$ cat src/rtl/store_bmp_if.sv
// store_bmp_if: bundles the control, RAM read port and output stream of store_bmp.
//   start      dump request (driven by the controller side)
//   RAM_ren    RAM read enable
//   RAM_addr   RAM read address
//   RAM_out    RAM read data, valid the cycle after RAM_ren
//   out_data   streamed byte
//   out_valid  out_data holds a valid byte
//   out_ready  sink accepts the byte
//   busy       dump in progress
//   done       one-cycle pulse after the final transfer
// master: the store_bmp side; slave: the RAM/sink/controller side.
interface store_bmp_if #(
  parameter int BYTE_WIDTH = 8,
  parameter int ADDR_WIDTH = 18
);
  logic                  start;
  logic                  RAM_ren;
  logic [ADDR_WIDTH-1:0] RAM_addr;
  logic [BYTE_WIDTH-1:0] RAM_out;
  logic [BYTE_WIDTH-1:0] out_data;
  logic                  out_valid;
  logic                  out_ready;
  logic                  busy;
  logic                  done;

  modport master (
    input  start, RAM_out, out_ready,
    output RAM_ren, RAM_addr, out_data, out_valid, busy, done
  );

  modport slave (
    output start, RAM_out, out_ready,
    input  RAM_ren, RAM_addr, out_data, out_valid, busy, done
  );
endinterface

$ cat src/rtl/store_bmp.sv
// store_bmp: streams TOTAL_SIZE bytes out of the working RAM (addresses
// 0..TOTAL_SIZE-1, ascending) as a valid/ready byte stream.
// Ports:
//   clk   single clock, rising edge
//   rst   asynchronous, active-high reset
//   bus   store_bmp_if.master: start, RAM read port, output stream, busy/done
//
// state  | meaning
// IDLE   | waiting for start
// RUN    | issuing RAM reads (credit-limited) and streaming bytes
// DRAIN  | all reads issued; emptying the buffer
// FINISH | last byte transferred; done pulse, back to IDLE
module store_bmp #(
  parameter int BYTE_WIDTH = 8,
  parameter int ADDR_WIDTH = 18,
  parameter int TOTAL_SIZE = 196662
) (
  input  logic       clk,
  input  logic       rst,
  store_bmp_if.master bus
);

  typedef enum logic [1:0] {IDLE, RUN, DRAIN, FINISH} state_t;

  localparam logic [ADDR_WIDTH-1:0] LAST = ADDR_WIDTH'(TOTAL_SIZE - 1);

  state_t                state_q, state_d;
  logic [ADDR_WIDTH-1:0] addr_q;
  logic [ADDR_WIDTH-1:0] xfer_cnt_q;
  logic                  inflight_q;
  logic [BYTE_WIDTH-1:0] head_q, tail_q;
  logic                  head_v_q, tail_v_q;

  logic       ren;
  logic       pop;
  logic       last_read;
  logic       last_xfer;
  logic [2:0] used;

  // Bytes already claimed: buffered plus the read still in flight. A read is
  // allowed only if it still fits in the 2-entry buffer after this cycle's pop.
  always_comb begin
    pop       = head_v_q & bus.out_ready;
    used      = {2'b0, head_v_q} + {2'b0, tail_v_q} + {2'b0, inflight_q};
    ren       = (state_q == RUN) && (used < (3'd2 + {2'b0, pop}));
    last_read = ren && (addr_q == LAST);
    last_xfer = pop && (xfer_cnt_q == LAST);
  end

  always_comb begin
    state_d = state_q;
    case (state_q)
      IDLE:    if (bus.start) state_d = RUN;
      RUN:     if (last_read) state_d = DRAIN;
      DRAIN:   if (last_xfer) state_d = FINISH;
      FINISH:  state_d = IDLE;
      default: state_d = IDLE;
    endcase
  end

  always_ff @(posedge clk or posedge rst) begin
    if (rst) state_q <= IDLE;
    else     state_q <= state_d;
  end

  // Address holds on the last read so it reads back as TOTAL_SIZE-1 until FINISH.
  always_ff @(posedge clk or posedge rst) begin
    if (rst) begin
      addr_q     <= '0;
      xfer_cnt_q <= '0;
      inflight_q <= 1'b0;
    end else begin
      inflight_q <= ren;
      if (state_q == FINISH) begin
        addr_q     <= '0;
        xfer_cnt_q <= '0;
      end else begin
        if (ren && !last_read) addr_q <= addr_q + ADDR_WIDTH'(1);
        if (pop) xfer_cnt_q <= xfer_cnt_q + ADDR_WIDTH'(1);
      end
    end
  end

  // Two-entry buffer as head/tail registers; head drives out_data directly so
  // the byte is stable during stalls and keeps its last value when empty.
  always_ff @(posedge clk or posedge rst) begin
    if (rst) begin
      head_q   <= '0;
      tail_q   <= '0;
      head_v_q <= 1'b0;
      tail_v_q <= 1'b0;
    end else if (pop) begin
      if (tail_v_q) begin
        head_q <= tail_q;
        if (inflight_q) tail_q   <= bus.RAM_out;
        else            tail_v_q <= 1'b0;
      end else if (inflight_q) begin
        head_q <= bus.RAM_out;
      end else begin
        head_v_q <= 1'b0;
      end
    end else if (inflight_q) begin
      if (!head_v_q) begin
        head_q   <= bus.RAM_out;
        head_v_q <= 1'b1;
      end else begin
        tail_q   <= bus.RAM_out;
        tail_v_q <= 1'b1;
      end
    end
  end

  assign bus.RAM_ren   = ren;
  assign bus.RAM_addr  = addr_q;
  assign bus.out_data  = head_q;
  assign bus.out_valid = head_v_q;
  assign bus.busy      = (state_q != IDLE);
  assign bus.done      = (state_q == FINISH);

endmodule

$ cat src/flat_wrapper.sv
// flat-port wrapper written by rule: the top's interface ports become plain ports
module store_bmp_flat 
#(
  parameter int BYTE_WIDTH = 8,
  parameter int ADDR_WIDTH = 18,
  parameter int TOTAL_SIZE = 196662
)
  (clk, rst, bus_start, bus_RAM_out, bus_out_ready, bus_RAM_ren, bus_RAM_addr, bus_out_data, bus_out_valid, bus_busy, bus_done);
  store_bmp_if #(.BYTE_WIDTH(BYTE_WIDTH), .ADDR_WIDTH(ADDR_WIDTH)) bus_i ();
  input  logic clk;
  input  logic rst;
  input wire logic [$bits(bus_i.start)-1:0] bus_start;
  input wire logic [$bits(bus_i.RAM_out)-1:0] bus_RAM_out;
  input wire logic [$bits(bus_i.out_ready)-1:0] bus_out_ready;
  output wire logic [$bits(bus_i.RAM_ren)-1:0] bus_RAM_ren;
  output wire logic [$bits(bus_i.RAM_addr)-1:0] bus_RAM_addr;
  output wire logic [$bits(bus_i.out_data)-1:0] bus_out_data;
  output wire logic [$bits(bus_i.out_valid)-1:0] bus_out_valid;
  output wire logic [$bits(bus_i.busy)-1:0] bus_busy;
  output wire logic [$bits(bus_i.done)-1:0] bus_done;
  assign bus_i.start = bus_start;
  assign bus_i.RAM_out = bus_RAM_out;
  assign bus_i.out_ready = bus_out_ready;
  assign bus_RAM_ren = bus_i.RAM_ren;
  assign bus_RAM_addr = bus_i.RAM_addr;
  assign bus_out_data = bus_i.out_data;
  assign bus_out_valid = bus_i.out_valid;
  assign bus_busy = bus_i.busy;
  assign bus_done = bus_i.done;
  store_bmp #(.BYTE_WIDTH(BYTE_WIDTH), .ADDR_WIDTH(ADDR_WIDTH), .TOTAL_SIZE(TOTAL_SIZE)) u_core (.clk(clk), .rst(rst), .bus(bus_i));
endmodule
$ cat config.mk
export PLATFORM = asap7
export DESIGN_NAME = store_bmp_flat
export DESIGN_NICKNAME = d
export VERILOG_FILES = /design/src/rtl/store_bmp_if.sv /design/src/rtl/store_bmp.sv /design/src/flat_wrapper.sv
export SDC_FILE = /design/constraint.sdc
export NUM_CORES = 1
export LEC_CHECK = 0
export BUFFER_PORTS_ARGS = -buffer_cell BUFx3_ASAP7_75t_R
export CORE_ASPECT_RATIO = 1.2
export CORE_MARGIN = 0.5
export CORE_UTILIZATION = 53
export CORNER = TC
export CTS_CLUSTER_DIAMETER = 50
export DETAILED_ROUTE_END_ITERATION = 12
export PLACE_DENSITY = 0.78
export SETUP_SLACK_MARGIN = 15.0
export SYNTH_ARGS = -nofsm -noshare
export SYNTH_HDL_FRONTEND = slang
export SYNTH_SLANG_ARGS = --single-unit
$ cat constraint.sdc
# times in ps, capacitances in fF
create_clock -name clk -period 300 [get_ports clk]
set_input_delay 90 -clock clk [delete_from_list [all_inputs] [get_ports clk]]
set_output_delay 90 -clock clk [all_outputs]
set_load 5 [all_outputs]
$ cat asap7_excerpts/config.mk
# Some lines of asap7/config.mk
# A value set with ?= is a default, which the design's own settings replace.
export DONT_USE_CELLS          = *x1p*_ASAP7* *xp*_ASAP7*
export DONT_USE_CELLS          += SDF* ICG*
export IO_PLACER_H             ?= M4
export IO_PLACER_V             ?= M5
export PLACE_DENSITY ?= 0.60
export MIN_ROUTING_LAYER       ?= M2
export MIN_CLK_ROUTING_LAYER   ?= M4
export MAX_ROUTING_LAYER       ?= M7
$ cat asap7_excerpts/tech.lef
# Some lines of asap7/lef/asap7_tech_1x_201209.lef
LAYER M1
  TYPE ROUTING ;
  DIRECTION VERTICAL ;
  PITCH 0.036 ;
  WIDTH 0.018 ;
END M1
LAYER M2
  TYPE ROUTING ;
  DIRECTION HORIZONTAL ;
  WIDTH 0.018 ;
  PITCH 0.045 0.036 ;
END M2
LAYER M3
  TYPE ROUTING ;
  DIRECTION VERTICAL ;
  PITCH 0.036 ;
  WIDTH 0.018 ;
END M3
LAYER M4
  TYPE ROUTING ;
  DIRECTION HORIZONTAL ;
  PITCH 0.048 ;
  WIDTH 0.024 ;
END M4
LAYER M5
  TYPE ROUTING ;
  DIRECTION VERTICAL ;
  PITCH 0.048 ;
  WIDTH 0.024 ;
END M5
LAYER M6
  TYPE ROUTING ;
  DIRECTION HORIZONTAL ;
  PITCH 0.064 ;
  WIDTH 0.032 ;
END M6
LAYER M7
  TYPE ROUTING ;
  DIRECTION VERTICAL ;
  PITCH 0.064 ;
  WIDTH 0.032 ;
  TYPE ROUTING ;
  DIRECTION VERTICAL ;
END M7
# Some lines of asap7/lef/asap7sc7p5t_28_R_1x_220121a.lef
SITE asap7sc7p5t
  CLASS CORE ;
  SIZE 0.054 BY 0.270 ;
END asap7sc7p5t
$ cat asap7_excerpts/setRC.tcl
# Some lines of asap7/setRC.tcl
# Resistance in kohm and capacitance in fF, per um of wire. Final timing uses extracted values instead.
set_layer_rc -layer M2 -resistance 4.62311E-02 -capacitance 1.84542E-01
set_layer_rc -layer M3 -resistance 3.63251E-02 -capacitance 1.53955E-01
set_layer_rc -layer M4 -resistance 2.03083E-02 -capacitance 1.89434E-01
set_layer_rc -layer M5 -resistance 1.93005E-02 -capacitance 1.71593E-01
set_layer_rc -layer M6 -resistance 1.18619E-02 -capacitance 1.76146E-01
set_layer_rc -layer M7 -resistance 1.25311E-02 -capacitance 1.47030E-01
set_wire_rc -signal -resistance 3.23151E-02 -capacitance 1.73323E-01
set_wire_rc -clock -resistance 5.13971E-02 -capacitance 1.44549E-01
$ cat asap7_excerpts/cells.lib
/* Parts of the Liberty data used for synthesis and timing (excerpt, values as in the source). It
   holds, for a selection of cell families, the type with the most instances after synthesis of the
   first run. It also covers part of the worst setup path after synthesis of the first run. Some of
   that path's arcs have their delay table, in full. Where several tables fit an arc's edges, the
   slowest sets its delay; tables that set no delay on this path are left out. All files have the
   units and conditions of the first. Other cells, attributes and tables are omitted. */
/* asap7/lib/NLDM/asap7sc7p5t_INVBUF_RVT_TT_nldm_220122.lib.gz */
library (asap7sc7p5t_INVBUF_RVT_TT_nldm_211120) {
  delay_model : table_lookup;
  capacitive_load_unit (1,ff);
  leakage_power_unit : "1pW";
  time_unit : "1ps";
  voltage_unit : "1V";
  nom_temperature : 25;
  nom_voltage : 0.7;
  operating_conditions (PVT_0P7V_25C) {
    process : 1;
    temperature : 25;
    voltage : 0.7;
  }
  cell (INVx1_ASAP7_75t_R) {
    area : 0.04374;
    leakage_power () {
      value : 51.1588;
    }
    pin (Y) {
      direction : output;
      function : "!A";
      max_capacitance : 46.08;
    }
    pin (A) {
      direction : input;
      capacitance : 0.619928;
      rise_capacitance : 0.619928;
      fall_capacitance : 0.619647;
    }
  }
}
/* asap7/lib/NLDM/asap7sc7p5t_SEQ_RVT_TT_nldm_220123.lib */
library (asap7sc7p5t_SEQ_RVT_TT_nldm_220123) {
  cell (DFFASRHQNx1_ASAP7_75t_R) {
    area : 0.37908;
    leakage_power () {
      value : 288.555;
    }
    pin (QN) {
      direction : output;
      function : "IQN";
      max_capacitance : 46.08;
    }
    pin (CLK) {
      direction : input;
      capacitance : 0.462899;
      rise_capacitance : 0.462899;
      fall_capacitance : 0.461096;
    }
    pin (D) {
      direction : input;
      capacitance : 0.561679;
      rise_capacitance : 0.561679;
      fall_capacitance : 0.558755;
    }
    pin (RESETN) {
      direction : input;
      capacitance : 0.73979;
      rise_capacitance : 0.73979;
      fall_capacitance : 0.737324;
    }
    pin (SETN) {
      direction : input;
      capacitance : 1.07945;
      rise_capacitance : 1.07724;
      fall_capacitance : 1.07945;
    }
    ff (IQN,IQNN) {
      clear : "!SETN";
      clocked_on : "CLK";
      next_state : "!D";
      preset : "!RESETN";
    }
  }
}
/* asap7/lib/NLDM/asap7sc7p5t_SIMPLE_RVT_TT_nldm_211120.lib.gz */
library (asap7sc7p5t_SIMPLE_RVT_TT_nldm_211120) {
  lu_table_template (delay_template_7x7_x1) {
    variable_1 : input_net_transition;
    variable_2 : total_output_net_capacitance;
  }
  cell (AND2x2_ASAP7_75t_R) {
    area : 0.08748;
    pin (Y) {
      direction : output;
      function : "(A * B)";
      max_capacitance : 92.16;
      timing () {
        related_pin : "B";
        timing_sense : positive_unate;
        timing_type : combinational;
        cell_rise (delay_template_7x7_x1) {
          index_1 ("5, 10, 20, 40, 80, 160, 320");
          index_2 ("1.44, 2.88, 5.76, 11.52, 23.04, 46.08, 92.16");
          values ( \
            "19.3874, 22.9997, 29.2926, 41.028, 63.9819, 109.645, 200.823", \
            "21.042, 24.6474, 30.9179, 42.684, 65.5665, 111.298, 202.421", \
            "24.0901, 27.6689, 33.958, 45.7099, 68.6626, 114.338, 205.529", \
            "29.1856, 32.8519, 39.2134, 50.9233, 73.883, 119.549, 210.757", \
            "35.9253, 39.6315, 46.0417, 57.8838, 80.9535, 126.654, 217.862", \
            "44.7857, 48.6958, 55.1477, 66.9493, 90.0904, 136.087, 227.247", \
            "55.5272, 59.9823, 66.7524, 78.5316, 101.355, 147.208, 238.648" \
          );
        }
      }
    }
    pin (A) {
      direction : input;
      capacitance : 0.483326;
      rise_capacitance : 0.483326;
      fall_capacitance : 0.470103;
    }
    pin (B) {
      direction : input;
      capacitance : 0.526322;
      rise_capacitance : 0.526025;
      fall_capacitance : 0.526322;
    }
  }
  cell (NAND2x1_ASAP7_75t_R) {
    area : 0.08748;
    leakage_power () {
      value : 91.2355;
    }
    pin (Y) {
      direction : output;
      function : "(!A) + (!B)";
      max_capacitance : 46.08;
    }
    pin (A) {
      direction : input;
      capacitance : 0.990183;
      rise_capacitance : 0.990183;
      fall_capacitance : 0.953971;
    }
    pin (B) {
      direction : input;
      capacitance : 0.990331;
      rise_capacitance : 0.988843;
      fall_capacitance : 0.990331;
    }
  }
  cell (OR5x1_ASAP7_75t_R) {
    area : 0.11664;
    pin (Y) {
      direction : output;
      function : "(A) + (B) + (C) + (D) + (E)";
      max_capacitance : 46.08;
      timing () {
        related_pin : "C";
        timing_sense : positive_unate;
        timing_type : combinational;
        cell_fall (delay_template_7x7_x1) {
          index_1 ("5, 10, 20, 40, 80, 160, 320");
          index_2 ("0.72, 1.44, 2.88, 5.76, 11.52, 23.04, 46.08");
          values ( \
            "43.0348, 47.5751, 54.8242, 66.6973, 87.219, 125.387, 200.241", \
            "44.1317, 48.6544, 55.9246, 67.7961, 88.3239, 126.508, 201.35", \
            "46.1618, 50.6988, 57.9767, 69.8347, 90.3825, 128.526, 203.373", \
            "50.0224, 54.5835, 61.8386, 73.7033, 94.2386, 132.428, 207.255", \
            "56.4011, 61.1034, 68.5777, 80.5696, 101.269, 139.418, 214.275", \
            "65.8652, 70.776, 78.4537, 90.8087, 111.851, 150.493, 225.353", \
            "80.3674, 85.7189, 93.9004, 106.673, 128.13, 166.921, 242.318" \
          );
        }
      }
    }
    pin (A) {
      direction : input;
      capacitance : 0.516661;
      rise_capacitance : 0.516661;
      fall_capacitance : 0.515297;
    }
    pin (B) {
      direction : input;
      capacitance : 0.469667;
      rise_capacitance : 0.458156;
      fall_capacitance : 0.469667;
    }
    pin (C) {
      direction : input;
      capacitance : 0.468006;
      rise_capacitance : 0.456165;
      fall_capacitance : 0.468006;
    }
    pin (D) {
      direction : input;
      capacitance : 0.468636;
      rise_capacitance : 0.457041;
      fall_capacitance : 0.468636;
    }
    pin (E) {
      direction : input;
      capacitance : 0.505944;
      rise_capacitance : 0.493509;
      fall_capacitance : 0.505944;
    }
  }
  cell (XOR2x2_ASAP7_75t_R) {
    area : 0.16038;
    pin (Y) {
      direction : output;
      function : "(A * !B) + (!A * B)";
      max_capacitance : 92.16;
      timing () {
        related_pin : "B";
        timing_sense : negative_unate;
        timing_type : combinational;
        when : "A";
        cell_rise (delay_template_7x7_x1) {
          index_1 ("5, 10, 20, 40, 80, 160, 320");
          index_2 ("1.44, 2.88, 5.76, 11.52, 23.04, 46.08, 92.16");
          values ( \
            "32.5345, 36.3248, 42.84, 54.7157, 77.7193, 123.356, 214.509", \
            "34.2749, 38.0655, 44.5554, 56.4433, 79.4343, 125.095, 216.234", \
            "37.7394, 41.5295, 48.0387, 59.902, 82.9035, 128.555, 219.702", \
            "43.6157, 47.4716, 53.9766, 65.8144, 88.7999, 134.452, 225.6", \
            "52.0016, 55.7896, 62.2897, 74.1808, 97.1982, 142.854, 233.986", \
            "63.9462, 67.7605, 74.2719, 86.1931, 109.219, 154.952, 246.014", \
            "81.2097, 85.0174, 91.5746, 103.507, 126.559, 172.199, 263.328" \
          );
        }
      }
    }
    pin (A) {
      direction : input;
      capacitance : 0.920837;
      rise_capacitance : 0.839147;
      fall_capacitance : 0.920837;
    }
    pin (B) {
      direction : input;
      capacitance : 0.972031;
      rise_capacitance : 0.972031;
      fall_capacitance : 0.964337;
    }
  }
}
The excerpt's cells in the synthesized netlist of the first run
{ "synth_cells_by_type": {"columns": ["cell", "count", "area_um2"], "rows": [
  ["DFFASRHQNx1", 57, 21.608],
  ["INVx1", 38, 1.662],
  ["NAND2x1", 24, 2.100],
  ["AND2x2", 19, 1.662],
  ["XOR2x2", 5, 0.802],
  ["OR5x1", 3, 0.350],
  ["types not in the excerpt (27)", 157, 16.986],
  ["all cells", 303, 45.169]
]} }

Worst setup path after synthesis of the first run, arc by arc
OpenSTA, ideal clock, no wires.
{ "synth_launch": {"path_kind": "input to register", "port_arrival_ps": 90.0} }
{ "synth_arcs": {"columns": ["cell", "arc", "edge_in_out", "input_transition_ps", "output_load_fF", "cell_delay_ps", "out_arrival_ps"], "rows": [
  ["BUFx6f", "A -> Y", "rise -> rise", 0.0, 6.10, 15.6, 105.6],
  ["INVx2", "A -> Y", "rise -> fall", 13.2, 2.61, 10.3, 116.0],
  ["OR4x1", "C -> Y", "fall -> fall", 11.6, 1.10, 39.5, 155.5],
  ["BUFx3", "A -> Y", "fall -> fall", 16.9, 6.49, 27.7, 183.1],
  ["OR5x1", "C -> Y", "fall -> fall", 19.1, 2.46, 55.7, 238.8],
  ["XOR2x2", "B -> Y", "fall -> rise", 28.8, 0.53, 37.9, 276.7],
  ["AND2x2", "B -> Y", "rise -> rise", 9.3, 0.56, 18.6, 295.3]
]} }
{ "synth_path_end": {"arrival_ps": 295.3, "required_ps": 281.3, "setup_slack_ps": -14.1} }

==> results of run 1 <==
==> routing by layer <==
| layer | part of all wire | GRT usage | wire length (µm) |
|---|---|---|---|
| M7 | 0 | 0 | 0 |
| M6 | 0 | 0 | 0 |
| M5 | 0.026 | 0.0356 | 21 |
| M4 | 0.079 | 0.0312 | 65 |
| M3 | 0.53 | 0.203 | 435 |
| M2 | 0.36 | 0.223 | 297 |
==> registers in the layout (all words and copies together) (netlist names) <==
name	cells
u_core.bus.RAM_addr	18
u_core.bus.out_valid	1
u_core.inflight_q	1
u_core.xfer_cnt_q	18
u_core.bus.out_data	8
u_core.tail_v_q	1
u_core.state_q	2
u_core.tail_q	8
==> path summary, 6_finish.rpt <==
path                                                        to  slack (ps)
max                                                bus_RAM_ren         -32
min                         u_core.bus.out_data[7]$_DFFE_PP0P_          41
max reg2reg                   u_core.xfer_cnt_q[9]$_DFFE_PP0P_         -14
min reg2reg                 u_core.bus.out_data[0]$_DFFE_PP0P_          56
max in group asynchronous  u_core.bus.RAM_addr[13]$_DFFE_PP0P_         173
min in group clk                  u_core.tail_q[6]$_DFFE_PP0P_          48
==> synth_stat cells, drive strengths merged (6+ instances only) <==
cell type and count:
AND2 19, AND3 17, AND4 10, AND5 6, AOI21 8, BUF 15, DFFASRHQN 57, INV 40
NAND2 26, NOR2 9, OA21 15, OA211 10, OAI21 15, OR2 7, OR3 10, OR4 8
XNOR2 12
==> worst reg2reg max path: stages (launching register included) <==
cell and delay, ps:
DFFASRHQNx1_ASAP7_75t_R 73, BUFx3_ASAP7_75t_R 30, BUFx6f_ASAP7_75t_R 18, OR4x1_ASAP7_75t_R 45, BUFx3_ASAP7_75t_R 26, OR5x1_ASAP7_75t_R 48, XOR2x2_ASAP7_75t_R 38, AND2x2_ASAP7_75t_R 19
==> stage by stage <==
stage                     setup TNS (ps)  instances  power (mW)  instance area [µm²]  hold slack (ps)
after floorplan                    -38.4        359       0.761                 47.8             56.0
after global placement              -168        483       0.855                 54.2             57.8
after detailed placement            -197        483       0.862                 54.2             58.2
after CTS                          -59.0        507        1.03                 56.8             40.6
after global routing                -147        522        1.12                 58.5             38.1
final                              -63.0        522        1.08                 58.5             40.9
==> where the power goes <==
| group | internal (mW) | total [mW] | switching (mW) |
|---|---|---|---|
| clock network | 0.0663 | 0.141 | 0.0743 |
| registers | 0.290 | 0.346 | 0.0554 |
| logic | 0.294 | 0.594 | 0.300 |
| total | 0.651 | 1.08 | 0.429 |
==> final cells by class <==
cell class | count | area, µm² | area share
clock buffers | 13 | 1.25 | 0.0214
inverters | 40 | 1.95 | 0.0334
multi-input cells | 190 | 20.4 | 0.349
flip-flops and latches | 57 | 21.6 | 0.369
well taps | 74 | 2.16 | 0.0369
tie cells | 57 | 2.49 | 0.0426
repair buffers | 91 | 8.63 | 0.148
==> cells by family (layout without fill, tap and decap cells) <==
logic type             Yosys count  count (layout)  synth area share
AND/OR/NAND/NOR                117             117             0.247
flip-flops                      57              57             0.478
buffers and inverters           55             144            0.0723
other                            1              57          0.000968
AO/OA/AOI/OAI                   56              56             0.141
XOR/XNOR                        17              17            0.0610
==> timing repair <==
item | 4_1_cts | 5_1_grt
resized for setup | 12 | 10
setup buffers | 11 | 14
setup endpoints to repair | 11 | 43
pin swaps | 10 | 8
cloned | 0 | 1
==> results, run 1 <==
- The flow ran to the end, but the final reports show violations.
- The checks that failed: setup timing.
- The share of the cycle needed by the critical path after routing is 1.11.
- Across every metal layer, demand over resource in global routing totals 0.100.
- The most critical setup path has its startpoint at u_core.bus.out_valid$_DFFE_PP0P_.
- CTS built an H-tree with a depth of 3.
- The number of global-route vias before repair is 3,013.
- Of the post-synthesis cell area, the dominant cell type holds 0.478.
- The cell with the most instances on the worst path is OA21x2_ASAP7_75t_R.
- The buffer and inverter count on the worst path is 2.
- In the synthesized netlist the dominant register cell turns out to be DFFASRHQNx1_ASAP7_75t_R.
- The number of max-slew violations in the final report is 0.
- After clock tree synthesis, the clock-pin slew on the worst setup and hold paths is 27 ps.
- The ratio of routed vias to standard cells is 6.31.
- The die span in x is 9.43 µm.
- The leakage component of the power is 47.5 nW.
- The placer congestion estimate is 0.522.
- The cell type of the slowest stage on the worst timing path is DFFASRHQNx1_ASAP7_75t_R.
- The global-route congestion overflow total is 0.
- The worst register-to-register path begins at u_core.bus.out_valid$_DFFE_PP0P_.
- The synthesized cell area is 45.2 µm².
- Entering global routing, the biggest net connects 38 pins.
- After technology mapping, the gate count stands at 303.
- The clock sink total is 57.
- The critical path data arrival time is 242 ps.
- The critical path runs through a total of 5 cells.
- The tree is rooted in a BUFx2_ASAP7_75t_R.
- The fraction of final layout cells with drive strength greater than 1 is 0.406.
- After layout, the minimum clock period comes to 332 ps.
- In the post-synthesis netlist, the biggest area contributors are DFFASRHQNx1_ASAP7_75t_R 48%, NAND2x1_ASAP7_75t_R 4.6%, OAI21x1_ASAP7_75t_R 3.9%.
- The number of hold buffers added after CTS is 0.
- Clock latency on the worst-skew pair, taken at its later pin, is 61 ps.
- The final-report hold violation count is 0.
- For this run, the top clock speed supported by timing is 3010 MHz.
- The family with the most delay on the worst path is flip-flops.
- The minimum setup slack in the final design is -32.0 ps.
- The vertical extent of the die is 11.1 µm.
- The count of nets left with antenna violations once routing finished came out at 0.
- The TritonCTS clock tree is built.
- In this design, the stage delay of the slowest critical-path cell is 73 ps.
- After the last flow step, the layout net total stands at 458.
- Counting along the longest clock path gives a buffer depth of 2.
- The most common cell after layout, fill and taps aside is BUFx3_ASAP7_75t_R.
- For this block, the routed nets add up to 820 µm of wire.
- At the placement stage, the worst setup path has a slack of -26.7 ps.
- Setup violations remaining at the end of the flow were counted as 6.
- In this run the count of I/O pins placed on the die edge is 42.
- The area growth from synthesis to layout is 29.5%.
- The wire-length estimate of the detail-placed layout is 548 µm.
- The worst reg2reg path depth is 7.
- The die covers 105 µm².
- The power per cell area is 18,500 mW/mm².
- In the layout the commonest cells are 82 x BUFx3_ASAP7_75t_R, 57 x DFFASRHQNx1_ASAP7_75t_R, 57 x TIEHIx1_ASAP7_75t_R, 33 x INVx1_ASAP7_75t_R, 23 x NAND2x1_ASAP7_75t_R.
- The setup skew after layout is 4.83 ps.
- The detailed router finished its first iteration with 82 violations.
- The kind of critical path is reg -> out.
- Setup repair after global routing could not meet its margin everywhere.
- The total number of vias is 3,293.
- The count of max-cap constraint violations is 0.
- The count of inserted antenna diode cells is 0.
- At the worst endpoint, the required time is 210 ps.
- Of the synthesized area, sequential elements account for 0.478.
- After detailed routing, the number of remaining DRC violations is 0.
- The initial utilization of the core area, before any placement, comes to 0.540.
- After synthesis, the share of flip-flops with an asynchronous set or reset is 1.00.
- The wire length of the first global-routing pass is 1.33 mm.
- The slew of the pin with the lowest slew margin is 94.5 ps.
- The cell row count is 37.
- Fill cells in the final layout number 403.
- The library cell occupying the most area in the post-synthesis netlist is DFFASRHQNx1_ASAP7_75t_R.
- The total CTS buffers is 9.
- Synthesis instantiated 33 different standard cells from the library.
- STA classifies the critical path startpoint as a register.
- The signal on the critical path passes through OA21x2 > OA21x2 > NAND2x2 > INVx4 > BUFx4f.
- After synthesis the netlist holds a flip-flop and latch count of 57.
- The routed wire length per instance is 1.57 µm.
- The share of the core filled with cells is 0.700.
- In this run the standard cell core region covers 83.6 µm².
- The worst slew margin relative to its limit is 0.705.
- In this run the worst path has a maximum fanout of 3.
- The worst setup path is captured at an output port.
- The total of warnings raised by yosys is 1.
- The worst min-delay path class is in -> async.
- In this run the tool buffered the top-level ports with 41 buffer cells.
- A synthesized cell averages 0.149 µm².
- The count of TritonRoute iterations in the first routing pass is 2.
- The peak supply drop is 4.55 mV.
Power figures use the tool's default switching activity.
==> inputs of run 2 (changes only) <==
--- a/config.mk
+++ b/config.mk
@@ -17,3 +17,4 @@
 export SYNTH_ARGS = -nofsm -noshare
 export SYNTH_HDL_FRONTEND = slang
 export SYNTH_SLANG_ARGS = --single-unit
+export TNS_END_PERCENT = 20
==> results, run 2 (synthesized netlist as in run 1, its figures left out) <==
- After detailed routing, the average wire length per cell comes to 1.56 µm.
- The cell with the most instances on the worst path is BUFx6f_ASAP7_75t_R.
- The setup TNS is -83.5 ps.
- The flow ran to the end, but the final reports show violations.
- The initial cell density of the core is 0.540.
- Setup violations remaining at the end of the flow were counted as 9.
- The worst setup path is launched from a register.
- The die covers 105 µm².
- For this design, the slowest cell found on the critical path is DFFASRHQNx1_ASAP7_75t_R.
- The family with the most delay on the worst path is flip-flops.
- In the final layout, the multi-input gates occupy 20.3 µm².
- The die is 11.1 µm tall.
- The global-route M2 utilization is 0.230.
- For this design the top-level I/O count stands at 42.
- The final-report hold violation count is 0.
- The largest single stage delay on the critical path is 65 ps.
- Setup repair after global routing could not meet its margin everywhere.
- The initialized floorplan defines 37 standard-cell rows.
- For the worst setup path, the data required time is 210 ps.
- Routability-driven placement finished with a final weighted congestion of 0.537.
- The maximum fanout encountered on the critical timing path is 3.
- The number of buffers and inverters on the critical path is 3.
- After detailed routing, the number of remaining DRC violations is 0.
- The cell sitting at the root of the clock tree is a BUFx2_ASAP7_75t_R.
- The final routed wirelength across all metal layers is 786 µm.
- Measured on the finished design, the core utilization comes to 0.675.
- The wire length of the first global-routing pass is 1.32 mm.
- Clock tree synthesis inserted a total of 9 buffers.
- IR analysis of the VDD net gives a maximum drop of 4.66 mV.
- The clock input transition at the sequential cells of the worst setup and hold paths is 27 ps.
- The routing layer with the top usage in global route is M2.
- The wire-length estimate of the detail-placed layout is 558 µm.
- The leakage component of the power is 43.6 nW.
- The tightest min-delay check is of the in -> async type.
- The count of antenna-violating nets left after detailed routing is 0.
- Detailed routing inserted a total of 3,132 vias.
- The clock sink total is 57.
- The number of max-slew violations in the final report is 0.
- The minimum setup slack in the final design is -36.9 ps.
- The number of global-route vias before repair came to 2,955.
- The core region is 83.6 µm².
- The share of the cycle needed by the critical path after routing is 1.12.
- The final total power is 1.01 mW.
- Traced cell by cell, the critical path runs through BUFx6f > OA31x2 > OA21x2 > NAND2x2 > INVx4 > BUFx6f.
- The count of max-cap constraint violations is 0.
- In this run the number of cells on the critical path is 6.
- The critical path is of the reg -> out type.
- Leaving out fill and tap cells, the most frequent cell in the layout is BUFx3_ASAP7_75t_R.
- The filler cell count in the final layout is 451.
- For the final database, setup skew stands at 5.07 ps.
- For this run, global-route usage on M4 was measured as 0.0280.
- The number of hold buffers added after CTS is 0.
- STA puts the critical path data arrival time at 247 ps.
- TritonCTS built the clock tree.
- In the global route stage, M3 resource usage came out at 0.197.
- The worst slew margin relative to its limit is 0.720.
- The minimum setup slack after placement is -18.3 ps.
- In this run the register-to-register setup slack is -15 ps.
- The total routing resource utilization after global routing is 0.0998.
- The tightest hold path in the finished design has a slack of 38.4 ps.
- The worst reg2reg path depth is 7.
- The routed design could run at a clock period as short as 337 ps.
- The top cell types in the final layout, fill and taps aside, are 65 x BUFx3_ASAP7_75t_R, 57 x DFFASRHQNx1_ASAP7_75t_R, 57 x TIEHIx1_ASAP7_75t_R, 32 x INVx1_ASAP7_75t_R, 23 x NAND2x1_ASAP7_75t_R.
- The final-stage net count is 439.
- The maximum level of the CTS H-tree is 3.
- The total overflow left after global routing is 0.
- At the pin with the least slew margin, the transition time is 89.6 ps.
- The ratio of routed vias to standard cells is 6.20.
- For this design the ratio of total power to cell area is 17,900 mW/mm².
- The maximum clock frequency is 2970 MHz.
- The fraction of final layout cells with drive strength greater than 1 is 0.385.
- The area growth from synthesis to layout is 25.0%.
- The number of antenna diodes in the final layout is 0.
- In this run the critical register-to-register path is captured at u_core.xfer_cnt_q[7]$_DFFE_PP0P_.
- STA classifies the critical path endpoint as an output port.
- The buffer depth of the longest clock path is 2.
- The count of buffers added on input and output ports is 41.
- The final reports fail on setup timing.
- In the final layout, flip-flops and latches occupy 21.6 µm².
- The beginning of the worst register-to-register path is u_core.bus.out_valid$_DFFE_PP0P_.
- The count of TritonRoute iterations in the first routing pass is 3.
- The number of violations reported at the end of detailed-routing iteration 0 is 40.
- The later pin in the worst-skew pair is clocked with a latency of 61 ps.
- The pin count of the biggest net entering global routing is 40.
- The die is 9.43 µm wide.
run 2: changes by cell type in the layout (fill, tap and decap cells not counted), moves of 2 or more:
cell               delta
BUFx8_ASAP7_75t_R     -2
BUFx3_ASAP7_75t_R    -17
BUFx2_ASAP7_75t_R     +4
INVx2_ASAP7_75t_R     +2
run 2: worst max path at each step:
stage / startpoint / endpoint / slack, ps
6_report: u_core.bus.out_valid$_DFFE_PP0P_ / bus_RAM_ren / -37
3_5_place_dp: bus_out_ready / bus_RAM_ren / -18
2_1_floorplan: bus_out_ready / u_core.xfer_cnt_q[13]$_DFFE_PP0P_ / -10
4_1_cts: u_core.bus.out_valid$_DFFE_PP0P_ / bus_RAM_ren / -38
5_1_grt: u_core.bus.out_valid$_DFFE_PP0P_ / bus_RAM_ren / -48
3_3_place_gp: bus_out_ready / bus_RAM_ren / -18
run 2: final cells by class:
| class | count | share of cell area |
|---|---|---|
| sequential | 57 | 0.383 |
| tap | 74 | 0.0382 |
| multi-input combinational | 190 | 0.360 |
| inverter | 40 | 0.0343 |
| tie | 57 | 0.0442 |
| clock buffer | 15 | 0.0212 |
| timing repair buffer | 72 | 0.120 |
run 2: worst reg2reg max path, stage by stage, from the launching register on:
cell                     delay (ps)
DFFASRHQNx1_ASAP7_75t_R          65
BUFx6f_ASAP7_75t_R               23
BUFx3_ASAP7_75t_R                27
OR4x1_ASAP7_75t_R                57
BUFx3_ASAP7_75t_R                34
OR3x1_ASAP7_75t_R                38
XOR2x2_ASAP7_75t_R               37
AND2x2_ASAP7_75t_R               19
run 2: power breakdown:
part / switching (mW) / leakage [nW] / internal [mW] / total [mW]
Sequential: 0.0580 / 9.53 / 0.290 / 0.348
Clock: 0.0741 / 1.19 / 0.0570 / 0.131
Combinational: 0.281 / 32.9 / 0.252 / 0.533
Total: 0.413 / 43.6 / 0.599 / 1.01
run 2: timing repair:
action	CTS	global route
gates resized for setup	7	6
endpoints found under the setup margin	14	42
setup buffers	5	2
pin swaps	6	2
run 2: per-stage QoR:
stage	instances	instance area, µm²
final	505	56.5
after global placement	483	54.2
after floorplan	359	47.8
after detailed placement	483	54.2
after global routing	505	56.5
after CTS	503	56.1
run 2: layer usage:
layer | up-vias | wire (µm)
M1 | 1205 | -
M6 | 0 | 0
M7 | - | 0
M3 | 144 | 408
M4 | 34 | 61
M5 | 0 | 23
M2 | 1749 | 293
==> inputs of run 3 (changes only) <==
--- a/config.mk
+++ b/config.mk
@@ -12,7 +12,7 @@
 export CORNER = TC
 export CTS_CLUSTER_DIAMETER = 50
 export DETAILED_ROUTE_END_ITERATION = 12
-export PLACE_DENSITY = 0.78
+export PLACE_DENSITY_LB_ADDON = 0.25
 export SETUP_SLACK_MARGIN = 15.0
 export SYNTH_ARGS = -nofsm -noshare
 export SYNTH_HDL_FRONTEND = slang
==> results, run 3 (synthesized netlist as in run 1, its figures left out) <==
- The latest clock arrival within the worst-skew pair is 61 ps.
- The first global-routing pass estimated 1.34 mm of wire.
- The setup TNS is -43.5 ps.
- The number of global-route vias before repair is 2,969.
- The TritonCTS clock tree is built.
- The initial utilization of the core area, before any placement, comes to 0.540.
- The total CTS buffers is 9.
- Subtracting the final worst setup slack from the clock period gives 329 ps.
- The HPWL after detailed placement is 573 µm.
- Wire segments on M4 add up to 58 µm in the final route.
- The clock tree root driver cell is BUFx2_ASAP7_75t_R.
- The total M3 wirelength after detailed routing is 419 µm.
- Counting every sink on the clock net gives 57.
- The boundary pin count is 42.
- The buffer depth of the longest clock path is 2.
- The count of max-cap constraint violations is 0.
- The filler cell count in the final layout is 429.
- The final setup violation count is 4.
- The clock input transition at the sequential cells of the worst setup and hold paths is 27 ps.
- The required time of the critical path is 210 ps.
- For this block, the initial DRC count from the detailed router was 63.
- The ratio of routed vias to standard cells is 6.24.
- The placer congestion estimate is 0.530.
- The area of the placeable core is 83.6 µm².
- The kind of critical path is reg -> out.
- The endpoint type of the worst setup path is an output port.
- The number of max-slew violations in the final report was 0.
- Entering global routing, the biggest net connects 34 pins.
- Of the cells placed in the final design, the portion with a size suffix greater than 1 is 0.406.
- The final-report hold violation count is 0.
- The most common cell after layout, fill and taps aside is BUFx3_ASAP7_75t_R.
- Once detail routing completed, the nets flagged for antenna violations numbered 0.
- The detailed-route DRC error count is 0.
- The min-delay analysis places its worst path in the category in -> async.
- The cell row count is 37.
- The leakage component of the power is 46.3 nW.
- From left edge to right edge, the die measures 9.43 µm.
- The final routed wirelength across all metal layers is 798 µm.
- The maximum fanout encountered on the critical timing path is 3.
- The slew of the pin with the lowest slew margin is 101 ps.
- 0 antenna diodes ended up in the layout.
- The top cell types in the final layout, fill and taps aside, are 71 x BUFx3_ASAP7_75t_R, 57 x DFFASRHQNx1_ASAP7_75t_R, 57 x TIEHIx1_ASAP7_75t_R, 32 x INVx1_ASAP7_75t_R, 22 x NAND2x1_ASAP7_75t_R.
- Setup slack on the worst reg-to-reg path comes out at -7 ps.
- Data on the critical path arrives at its endpoint at 239 ps.
- The run finished, with violations left.
- The hold slack is 45.0 ps.
- The area growth from synthesis to layout is 27.9%.
- The total of buffers placed on input and output ports is 41.
- The maximum level of the CTS H-tree is 3.
- The worst setup path is launched from a register.
- The total number of vias is 3,216.
- The area of the die is 105 µm².
- Measured along the y axis, the die boundary spans 11.1 µm.
- The total overflow left after global routing is 0.
- The worst slew margin relative to its limit is 0.684.
- The total routed wire length on the M2 layer is 297 µm.
- The final reports fail on setup timing.
- Clock skew on the completed layout was measured at 5.20 ps.
- The count of TritonRoute iterations in the first routing pass is 4.
- In the final design database the tool counted 450 nets.
- Setup slack on the critical path of the routed design comes to -29.4 ps.
- Static timing analysis puts the maximum clock frequency at 3040 MHz.
- The share of the cycle needed by the critical path after routing is 1.10.
- Setup repair after global routing could not meet its margin everywhere.
- Dividing the detail-routed wire length by the instance count gives 1.55 µm.
- The total routing resource utilization after global routing is 0.101.
- The power per cell area is 18,100 mW/mm².
- The peak supply drop is 4.82 mV.
-- run 3: changes by cell type in the layout (fill, tap and decap cells not counted) --
cell                 before  now
BUFx10_ASAP7_75t_R        1    0
BUFx2_ASAP7_75t_R        14   12
AND4x2_ASAP7_75t_R        0    1
OR3x1_ASAP7_75t_R        10    9
BUFx6f_ASAP7_75t_R        6   11
NAND2x1_ASAP7_75t_R      23   22
OR3x2_ASAP7_75t_R         0    1
NAND2x2_ASAP7_75t_R       3    4
INVx4_ASAP7_75t_R         1    2
BUFx4f_ASAP7_75t_R        0    1
AND4x1_ASAP7_75t_R       10    9
INVx2_ASAP7_75t_R         6    5
BUFx3_ASAP7_75t_R        65   71
BUFx8_ASAP7_75t_R         1    2
-- run 3: final cells by class --
type,count,area (µm²),area share
multi-input cells,190,20.4,0.353
tie cells,57,2.49,0.0431
flip-flops and latches,57,21.6,0.374
repair buffers,83,7.93,0.137
inverters,40,1.97,0.0341
clock buffers,14,1.22,0.0212
well taps,74,2.16,0.0373
-- run 3: stage by stage --
stage               std cells  utilization  setup WS, ps  total power [mW]  cell area, µm²
floorplan                 359            -         -10.1             0.759            47.8
global placement          485        0.650         -18.8             0.861            54.4
detailed placement        485        0.650         -18.7             0.867            54.4
CTS                       511        0.685         -33.2              1.03            57.3
global route              515        0.691         -40.2              1.08            57.8
finish                    515        0.691         -29.4              1.05            57.8
-- run 3: repair_timing --
| action | CTS | global route |
|---|---|---|
| endpoints found under the setup margin | 20 | 51 |
| pin swaps | 14 | 20 |
| hold buffers | 0 | 0 |
| setup buffers | 12 | 4 |
| gates resized for setup | 18 | 8 |
-- run 3: final timing paths --
path	endpoint	startpoint	cells past startpoint
hold reg to reg	u_core.bus.out_data[0]$_DFFE_PP0P_	u_core.bus.out_data[0]$_DFFE_PP0P_	1
min in group clk	u_core.tail_q[5]$_DFFE_PP0P_	bus_RAM_out[5]	2
setup reg to reg	u_core.xfer_cnt_q[7]$_DFFE_PP0P_	u_core.bus.out_valid$_DFFE_PP0P_	7
setup / recovery	bus_RAM_ren	u_core.bus.out_valid$_DFFE_PP0P_	5
hold / removal	u_core.bus.out_data[5]$_DFFE_PP0P_	rst	2
max in group asynchronous	u_core.tail_q[0]$_DFFE_PP0P_	rst	3
-- run 3: layer usage --
layer	global-route usage	share of wire
M2	0.224	0.37
M3	0.207	0.53
M4	0.0312	0.073
M5	0.0352	0.028
M6	0	0
M7	0	0
-- run 3: where the power goes --
group | internal (mW) | switching, mW
clock | 0.0617 | 0.0741
sequential | 0.290 | 0.0588
combinational | 0.273 | 0.288
-- run 3: critical path, cell delays in order (launching register included) --
cell,delay (ps)
DFFASRHQNx1_ASAP7_75t_R,73
OA21x2_ASAP7_75t_R,30
OA21x2_ASAP7_75t_R,29
NAND2x2_ASAP7_75t_R,17
INVx4_ASAP7_75t_R,9
BUFx6f_ASAP7_75t_R,19
